### config.mk
export PLATFORM = ihp-sg13g2
export DESIGN_NAME = fetch_stage
export DESIGN_NICKNAME = d
export VERILOG_FILES = /design/src/rtl/riscv_pkg.sv /design/src/rtl/fetch_stage_if.sv /design/src/rtl/fetch_stage_if_id_reg.sv /design/src/rtl/fetch_stage.sv
export SDC_FILE = /design/constraint.sdc
export NUM_CORES = 1
export LEC_CHECK = 0
export CORE_MARGIN = 35
export CORE_UTILIZATION = 35
export CTS_CLUSTER_SIZE = 6
export DETAILED_ROUTE_END_ITERATION = 10
export DONT_BUFFER_PORTS = 1
export PLACE_DENSITY_LB_ADDON = 0.12
export SLEW_MARGIN = 0
export SYNTH_ARGS = -nofsm -noshare
export SYNTH_HDL_FRONTEND = slang
export SYNTH_HIERARCHICAL = 1
export SYNTH_SLANG_ARGS = --single-unit
export TNS_END_PERCENT = 1
### constraint.sdc
create_clock -name clk_i -period 1.95 [get_ports clk_i]
set_input_delay 0.585 -clock clk_i [delete_from_list [all_inputs] [get_ports clk_i]]
set_output_delay 0.585 -clock clk_i [all_outputs]
set_load 0.01 [all_outputs]
### src/rtl/riscv_pkg.sv
// Shared RV32I pipeline types: IF/ID record, fetch FSM states and the bubble encoding.
package riscv_pkg;

  localparam logic [31:0] NOP_INSTR = 32'h0000_0013;

  typedef enum logic [1:0] {
    S_BOOT = 2'd0,
    S_RUN  = 2'd1,
    S_HALT = 2'd2
  } fetch_state_e;

  typedef struct packed {
    logic [31:0] instr;
    logic [31:0] pc;
    logic [31:0] pc_plus4;
    logic        valid;
  } if_id_t;

  localparam if_id_t IF_ID_RESET = '{instr: NOP_INSTR, pc: 32'h0, pc_plus4: 32'h0, valid: 1'b0};

  function automatic if_id_t make_bubble(input logic [31:0] pc);
    if_id_t b;
    b.instr    = NOP_INSTR;
    b.pc       = pc;
    b.pc_plus4 = pc + 32'd4;
    b.valid    = 1'b0;
    return b;
  endfunction

endpackage

### src/rtl/fetch_stage_if.sv
// Control bundle between the fetch FSM and the IF/ID pipeline register.
import riscv_pkg::*;

interface fetch_stage_if;
  logic        load;
  logic        flush;
  if_id_t      load_data;
  logic [31:0] flush_pc;
  if_id_t      q;

  modport master (output load, output flush, output load_data, output flush_pc, input q);
  modport slave  (input load, input flush, input load_data, input flush_pc, output q);
endinterface

### src/rtl/fetch_stage_if_id_reg.sv
// IF/ID pipeline register: flush loads a bubble, load captures a fetched word, otherwise holds.
import riscv_pkg::*;

module if_id_reg (
  input logic           clk_i,
  input logic           rst_ni,
  fetch_stage_if.slave  ctrl
);

  if_id_t q_q;
  if_id_t q_d;

  // Flush has priority so a redirect or halt never lets a stale word through.
  always_comb begin
    q_d = q_q;
    if (ctrl.flush) begin
      q_d = make_bubble(ctrl.flush_pc);
    end else if (ctrl.load) begin
      q_d = ctrl.load_data;
    end
  end

  always_ff @(posedge clk_i or negedge rst_ni) begin
    if (!rst_ni) begin
      q_q <= IF_ID_RESET;
    end else begin
      q_q <= q_d;
    end
  end

  assign ctrl.q = q_q;

endmodule

### src/rtl/fetch_stage.sv
// RV32I instruction-fetch stage: PC register, boot/run/halt FSM and IF/ID capture.
import riscv_pkg::*;

module fetch_stage #(
  parameter logic [31:0] RESET_PC = 32'h0000_0000,
  parameter int          MEM_SIZE = 80
) (
  input  logic        clk_i,
  input  logic        rst_ni,
  input  logic        stall_i,
  input  logic        redirect_i,
  input  logic [31:0] redirect_pc_i,
  output logic [31:0] pc_o,
  input  logic [31:0] instr_i,
  output logic [31:0] if_id_instr_o,
  output logic [31:0] if_id_pc_o,
  output logic [31:0] if_id_pc_plus4_o,
  output logic        if_id_valid_o,
  output logic        halted_o,
  output logic        misaligned_o
);

  localparam logic [31:0] PC_LIMIT = 32'(MEM_SIZE * 4);

  fetch_state_e state_q, state_d;
  logic [31:0]  pc_q, pc_d;
  logic         misaligned_q, misaligned_d;
  logic [31:0]  pc_plus4;
  logic [31:0]  target_pc;

  fetch_stage_if ifc ();

  if_id_reg u_if_id_reg (
    .clk_i  (clk_i),
    .rst_ni (rst_ni),
    .ctrl   (ifc.slave)
  );

  assign pc_plus4  = pc_q + 32'd4;
  assign target_pc = {redirect_pc_i[31:2], 2'b00};

  // Next-state logic; redirect outranks the end-of-memory check, which outranks stall.
  always_comb begin
    state_d       = state_q;
    pc_d          = pc_q;
    misaligned_d  = redirect_i & (|redirect_pc_i[1:0]);
    ifc.load      = 1'b0;
    ifc.flush     = 1'b0;
    ifc.flush_pc  = pc_q;
    ifc.load_data = '{instr: instr_i, pc: pc_q, pc_plus4: pc_plus4, valid: 1'b1};

    unique case (state_q)
      S_BOOT: begin
        state_d = S_RUN;
        if (redirect_i) begin
          pc_d = target_pc;
        end
      end
      S_RUN: begin
        if (redirect_i) begin
          pc_d      = target_pc;
          ifc.flush = 1'b1;
        end else if (pc_q >= PC_LIMIT) begin
          ifc.flush = 1'b1;
          state_d   = S_HALT;
        end else if (!stall_i) begin
          ifc.load = 1'b1;
          pc_d     = pc_plus4;
        end
      end
      S_HALT: begin
        ifc.flush = 1'b1;
        if (redirect_i) begin
          pc_d    = target_pc;
          state_d = S_RUN;
        end
      end
      default: begin
        state_d = S_BOOT;
      end
    endcase
  end

  always_ff @(posedge clk_i or negedge rst_ni) begin
    if (!rst_ni) begin
      state_q      <= S_BOOT;
      pc_q         <= RESET_PC;
      misaligned_q <= 1'b0;
    end else begin
      state_q      <= state_d;
      pc_q         <= pc_d;
      misaligned_q <= misaligned_d;
    end
  end

  assign pc_o             = pc_q;
  assign if_id_instr_o    = ifc.q.instr;
  assign if_id_pc_o       = ifc.q.pc;
  assign if_id_pc_plus4_o = ifc.q.pc_plus4;
  assign if_id_valid_o    = ifc.q.valid;
  assign halted_o         = (state_q == S_HALT);
  assign misaligned_o     = misaligned_q;

endmodule

==> reports/results.txt, run 1 <==
first-pass GRT wire length: 53700 um
final hold violation count: 0
Final GP Congestion: 0.567
failing checks: fanout limit
worst hold margin: 0.299 ns
area delta synth->final: 16.1%
unrepaired setup endpoints after global routing: false
maximum vdd drop: 9.56 mV
worst-margin pin slew: 0.350 ns
Slew headroom: 86.0%
Reg2Reg Setup Slack: 0.18 ns
largest net degree at the start of global routing: 131
Fillers: 2353
Synth Flop Type: dfrbpq_1
commonest non-fill, non-tap cells in the layout: 132 x buf_1, 130 x dfrbpq_1, 118 x nand2_1, 81 x a21oi_1, 64 x o21ai_1
Antenna Nets Post-Route: 0
drt total wl: 37500 um
commonest non-fill, non-tap cell in the layout: buf_1
DP Cell Count: 936
area share of and/or/nand/nor cells after synthesis: 24.5%
die area: 70900 um2
Hold Crit Start: state_q[1]
Worst path max stage delay: 0.23 ns
number of global-route vias before repair: 6675
HPWL after detailed placement: 30000 um
CTS tree: done
R2R Path End: u_if_id_reg/ctrl.q[28]
worst hold path type: flip-flop to flip-flop
DRC: 0
Slew Limit Fails: 0
Worst Setup Path Type: flip-flop to flip-flop
max frequency: 566 MHz
final setup violation count: 0
Max FO, Critical Path: 8
R2R depth: 8
# port buffers: 0
CP top delay family: simple AND/OR/NAND/NOR gates
xor and xnor area share after synthesis: 4.41%
worst hold endpoint: state_q[0]
Critical Path Source Type: flip-flop
clk buf depth: 3
main combinational cell family by area after synthesis: simple AND/OR/NAND/NOR gates
clock latency on the worst-skew pair: 0.37 ns
synth warn: 4
first drt pass iteration count: 5
IO Count: 199
worst hold path depth: 1
cell row count: 51
die span in y: 266 um
DRT iter0 DRCs: 376
Seq/Total Area, Yosys: 47.2%
Int Pwr: 0.00876 W
cell mode on critical path: nor4_1
Sink Count: 130
Reg area: 6370 um2
Worst Path Arrival: 1.98 ns
Multi-input gate area: 6400 um2
combinational cell fraction of total power: 27.7%
Clock Tree Root: buf_8
Syn Area/Cell: 16.0 um2
CORE AREA: 37800 um2
clk slew on worst S/H paths: 0.02 ns
crit path buf inv count: 2
fraction of the mapped netlist area in compound gates: 12.1%
Tap Count: 0
GRT overflow: 0
Worst path slowest cell: nand4_1
sw frac: 30.2%
fin crit share: 90.7%
Worst Skew: 0.00506 ns
register share of total power: 44.9%
htree depth: 5
reg2reg start: pc_o[15]
Tmin final: 1.77 ns
routed via count: 6567
max-fanout violation count: 1
DR WL/cell: 38.0 um
CP Cell Sequence: nor4_1, nand4_1, nor4_2, buf_4, buf_1, mux2_1, nor2_1, nor4_1
GRT Total Usage: 6.88%
Crit path required time: 2.16 ns
initial antenna violation count: 0
share of layout cells above drive strength 1: 7.89%
mux cell area share after synthesis: 6.19%
Synth Register Bits: 130
total inserted antenna cells: 0
Die Span X: 266 um
PwrDens: 803 nW/um2
via/cell ratio: 6.65
Final Non-Filler Cells: 988
Starting Density: 35.7%
CTS Buf Count: 49
Gate Count Post-Synth: 843
Hold-fix buffers, CTS: 0
Clk pwr share: 27.3%
P_sw: 0.00380 W
synth unique cells: 32
Pleak: 1460 nW
status: complete, but fails checks
Final #Nets: 1056
crit path capture type: flip-flop
Maximum Capacitance Violations: 0
Syn Std Cell Area: 13500 um2
[state kept, by name (all words and copies together), names as in the netlist]
name,cells
state_q,2
u_if_id_reg/ctrl.q,97
misaligned_o,1
pc_o,30
[routing by layer]
layer	share of wire (%)	wire length [um]	vias to the layer above	GRT usage (%)
Metal2	48	18000	3175	15.5
Metal1	-	-	3308	-
Metal4	1.4	512	2	0
Metal5	0.043	16	-	0
Metal3	50	18900	82	12.3
[stage by stage]
| stage | utilization [%] | power (W) | area, um2 | setup slack [ns] | TNS [ns] |
|---|---|---|---|---|---|
| detailed placement | 37.3 | 0.00922 | 14100 | 0.0532 | 0 |
| global route | 41.4 | 0.0133 | 15600 | 0.0292 | 0 |
| floorplan | - | 0.00784 | 13500 | 0.0427 | 0 |
| CTS | 41.3 | 0.0127 | 15600 | 0.00678 | 0 |
| finish | 41.4 | 0.0126 | 15600 | 0.182 | 0 |
| global placement | 37.3 | 0.00919 | 14100 | -0.00389 | -0.00389 |
[Yosys cell counts, types with 2 or more instances]
cell type  number  share of area (%)
buf_2          10               0.67
buf_1          46                2.5
nor4_1         21                1.7
buf_4           4               0.43
a22oi_1        13                1.0
or3_1           4               0.38
and4_1         12                1.3
nand4_1        19                1.5
and2_1         15                1.0
nor2_1         39                2.1
inv_1          20               0.81
nand2b_1       49                3.3
a221oi_1       11                1.2
dfrbpq_1      130                 47
nor3_1          8               0.54
xor2_1         12                1.3
nor2b_1        40                2.7
nand3_1        29                2.0
nor4_2          6               0.97
mux2_1         46                6.2
a21oi_1        81                5.5
buf_8           6                1.0
or2_1           2               0.13
and3_1          4               0.38
nand2_1       118                6.4
o21ai_1        64                4.3
xnor2_1        29                3.1
[cell type report]
type,instances,share of cell area (%)
flip-flops and latches,130,40.7
multi-input cells,625,40.9
clock buffers,49,9.61
tie cells,11,0.510
repair buffers,151,7.48
inverters,20,0.696
clock inverters,2,0.0696
[worst max path at each step]
stage                          start                endpoint  depth (start not counted)
after floorplan           redirect_i  u_if_id_reg/ctrl.q[25]                         10
after global placement    redirect_i  u_if_id_reg/ctrl.q[28]                          8
after detailed placement     pc_o[9]  u_if_id_reg/ctrl.q[28]                          8
after CTS                    pc_o[9]  u_if_id_reg/ctrl.q[28]                          8
after global routing        pc_o[15]  u_if_id_reg/ctrl.q[20]                         11
final                       pc_o[15]  u_if_id_reg/ctrl.q[28]                          8
[worst register-to-register path: stages, from the launching register on]
cell	delay, ns
dfrbpq_1	0.20
nor4_1	0.20
nand4_1	0.23
nor4_2	0.22
buf_4	0.18
buf_1	0.20
mux2_1	0.16
nor2_1	0.04
nor4_1	0.18
[power by group through the flow]
stage	Combinational, W	Clock, W	Sequential [W]
after floorplan	0.00223	0	0.00562
after global placement	0.00344	0	0.00574
after detailed placement	0.00348	0	0.00574
after CTS	0.00349	0.00348	0.00572
after global routing	0.00391	0.00361	0.00579
final	0.00348	0.00343	0.00564
[cells by family (layout without fill, tap and decap cells)]
group	Yosys count	after routing
mux	46	46
compound gates	170	170
xor+xnor	41	41
flops	130	130
buf+inv	86	222
simple gates	368	368
other cells	2	11
[what timing repair did]
action	4_1_cts	5_1_grt
endpoints found under the setup margin	0	36
endpoints found under the hold margin	0	0
resized for setup	0	7
setup buffers	0	1
Power figures use the tool's default switching activity.
==> run 2, diff against run 1 <==
- CORE_UTILIZATION: 35 -> 50
- clock period: 1.95 -> 1.7 ns (I/O delays scaled with it)
==> run 2 against run 1 <==
Compared with the run above: the run still ends with fanout limit unresolved; count of clock-buffer cells in the layout unchanged; fmax increased by 9.9%; global-route usage increased by 1.6 points; flip-flop and latch count unchanged; sequential power increased by 14%; die area decreased by 23%; core utilization increased by 20 points; largest cell class unchanged.
==> reports/results.txt, run 2 (same netlist as run 1, synthesis figures left out) <==
R2R depth: 10 (was 8)
setup ws final: 0.0906 ns (was 0.182 ns)
Crit path required time: 1.91 ns (was 2.16 ns)
Antenna Nets Post-Route: 0 (unchanged)
DP Area: 14200 um2 (was 14100 um2)
HPWL after detailed placement: 28300 um (was 30000 um)
commonest non-fill, non-tap cells in the layout: 127 x dfrbpq_1, 117 x nand2_1, 105 x buf_1, 81 x a21oi_1, 64 x o21ai_1 (was 132 x buf_1, 130 x dfrbpq_1, 118 x nand2_1, 81 x a21oi_1, 64 x o21ai_1)
CTS tree: done (unchanged)
worst-margin pin slew: 0.383 ns (was 0.350 ns)
Worst Skew: 0.00941 ns (was 0.00506 ns)
htree depth: 5 (unchanged)
DRT iter0 DRCs: 382 (was 376)
Final Cell Area: 15900 um2 (was 15600 um2)
TNS Setup: 0 ns (unchanged)
Final #Nets: 1064 (was 1056)
share of layout cells above drive strength 1: 11.9% (was 7.89%)
GRT overflow: 0 (unchanged)
first-pass GRT wire length: 52500 um (was 53700 um)
Worst path slowest cell: dfrbpq_1 (was nand4_1)
Tap Count: 0 (unchanged)
DRC: 0 (unchanged)
CP Cell Sequence: nor3_1, buf_2, nand3_1, nor2_1, a21oi_1, or2_2, buf_2, nand4_1, nand3_1, a221oi_1 (was nor4_1, nand4_1, nor4_2, buf_4, buf_1, mux2_1, nor2_1, nor4_1)
max FFs per register: 97 (unchanged)
crit path capture type: flip-flop (unchanged)
Slew Limit Fails: 0 (unchanged)
Critical Path End: u_if_id_reg/ctrl.q[32] (was u_if_id_reg/ctrl.q[28])
Die Span X: 234 um (was 266 um)
Starting Density: 51.7% (was 35.7%)
max-fanout violation count: 1 (unchanged)
worst hold path depth: 2 (was 1)
worst hold path type: primary input to flip-flop (was flip-flop to flip-flop)
clock latency on the worst-skew pair: 0.37 ns (about the same)
Reg area: 6370 um2 (about the same)
failing checks: fanout limit (unchanged)
Worst Setup Path Type: flip-flop to flip-flop (unchanged)
Worst Path Arrival: 1.82 ns (was 1.98 ns)
Critical path origin: pc_o[22] (was pc_o[15])
DR WL/cell: 36.2 um (was 38.0 um)
Max FO, Critical Path: 8 (unchanged)
Maximum Capacitance Violations: 0 (unchanged)
Hold-fix buffers, CTS: 0 (unchanged)
reg2reg start: pc_o[22] (was pc_o[15])
Slew headroom: 84.7% (was 86.0%)
commonest non-fill, non-tap cell in the layout: dfrbpq_1 (was buf_1)
CTS Buf Count: 49 (unchanged)
pre-CTS setup slack: -0.0163 ns (was 0.0532 ns)
routed via count: 6809 (was 6567)
Final GP Congestion: 0.575 (was 0.567)
Critical Path Source Type: flip-flop (unchanged)
maximum vdd drop: 7.41 mV (was 9.56 mV)
GRT Total Usage: 8.51% (was 6.88%)
Sink Count: 130 (unchanged)
max frequency: 621 MHz (was 566 MHz)
Clock Tree Root: buf_8 (unchanged)
via/cell ratio: 6.84 (was 6.65)
PwrDens: 915 nW/um2 (was 803 nW/um2)
die span in y: 234 um (was 266 um)
first drt pass iteration count: 4 (was 5)
final hold violation count: 0 (unchanged)
Pleak: 743 nW (was 1460 nW)
Worst path max stage delay: 0.20 ns (was 0.23 ns)
Fillers: 1331 (was 2353)
R2R Path End: u_if_id_reg/ctrl.q[32] (was u_if_id_reg/ctrl.q[28])
clk slew on worst S/H paths: 0.02 ns (about the same)
initial antenna violation count: 0 (unchanged)
# port buffers: 0 (unchanged)
Hold Crit Start: redirect_i (was state_q[1])
die area: 54800 um2 (was 70900 um2)
Tmin final: 1.61 ns (was 1.77 ns)
drt total wl: 36100 um (was 37500 um)
status: complete, but fails checks (unchanged)
Pwr Total: 0.0145 W (was 0.0126 W)
Final Util: 61.0% (was 41.4%)
largest net degree at the start of global routing: 131 (unchanged)
total inserted antenna cells: 0 (unchanged)
fin crit share: 94.7% (was 90.7%)
cell row count: 42 (was 51)
number of global-route vias before repair: 6744 (was 6675)
clk buf depth: 3 (unchanged)
CORE AREA: 26100 um2 (was 37800 um2)
Reg2Reg Setup Slack: 0.09 ns (was 0.18 ns)
IO Count: 199 (unchanged)
unrepaired setup endpoints after global routing: true (was false)
final setup violation count: 0 (unchanged)
area delta synth->final: 18.0% (was 16.1%)
Multi-input gate area: 6410 um2 (was 6400 um2)
==> run 2: report_power, final <==
part | internal [W] | switching, W | total, W
Combinational | 0.00171 | 0.00245 | 0.00415
Clock | 0.00279 | 0.00115 | 0.00394
Sequential | 0.00566 | 0.000794 | 0.00645
==> run 2: metal layers <==
metal   track usage (%)  vias up  wire [um]
Metal3             14.9      177      17800
Metal5                0        -          0
Metal4                0        0        892
Metal2             19.5     3308      17400
Metal1                -     3324          -
==> run 2: layout make-up <==
cell class,count,share of cell area (%)
Clock buffer,49,9.46
Clock inverter,2,0.0685
Inverter,20,0.696
Multi-Input combinational cell,625,40.3
Sequential cell,130,40.1
Tie cell,11,0.502
Timing Repair Buffer,159,8.89
==> run 2: worst min path at each step <==
stage / endpoint
2_1_floorplan: state_q[0]
3_3_place_gp: state_q[0]
3_5_place_dp: state_q[0]
4_1_cts: u_if_id_reg/ctrl.q[70]
5_1_grt: u_if_id_reg/ctrl.q[67]
6_report: misaligned_o
==> run 2: stage by stage <==
step                std cells  hold slack [ns]
floorplan                 852            0.279
global placement          943            0.291
detailed placement        943            0.316
CTS                       994            0.208
global route              996            0.203
finish                    996            0.233
==> run 2: timing repair <==
action / in CTS / in global routing
pin swaps: 2 / 12
setup buffers: 0 / 2
resized for setup: 4 / 45
setup endpoints to repair: 75 / 104
==> run 2: critical path, delay by kind of cell, from the launching register on <==
| family | cells | cell delay (ns) |
|---|---|---|
| AOI/OAI and AO/OA | 2 | 0.27 |
| DFF | 1 | 0.20 |
| and+or+nand+nor | 6 | 0.72 |
| buffers and inverters | 2 | 0.27 |
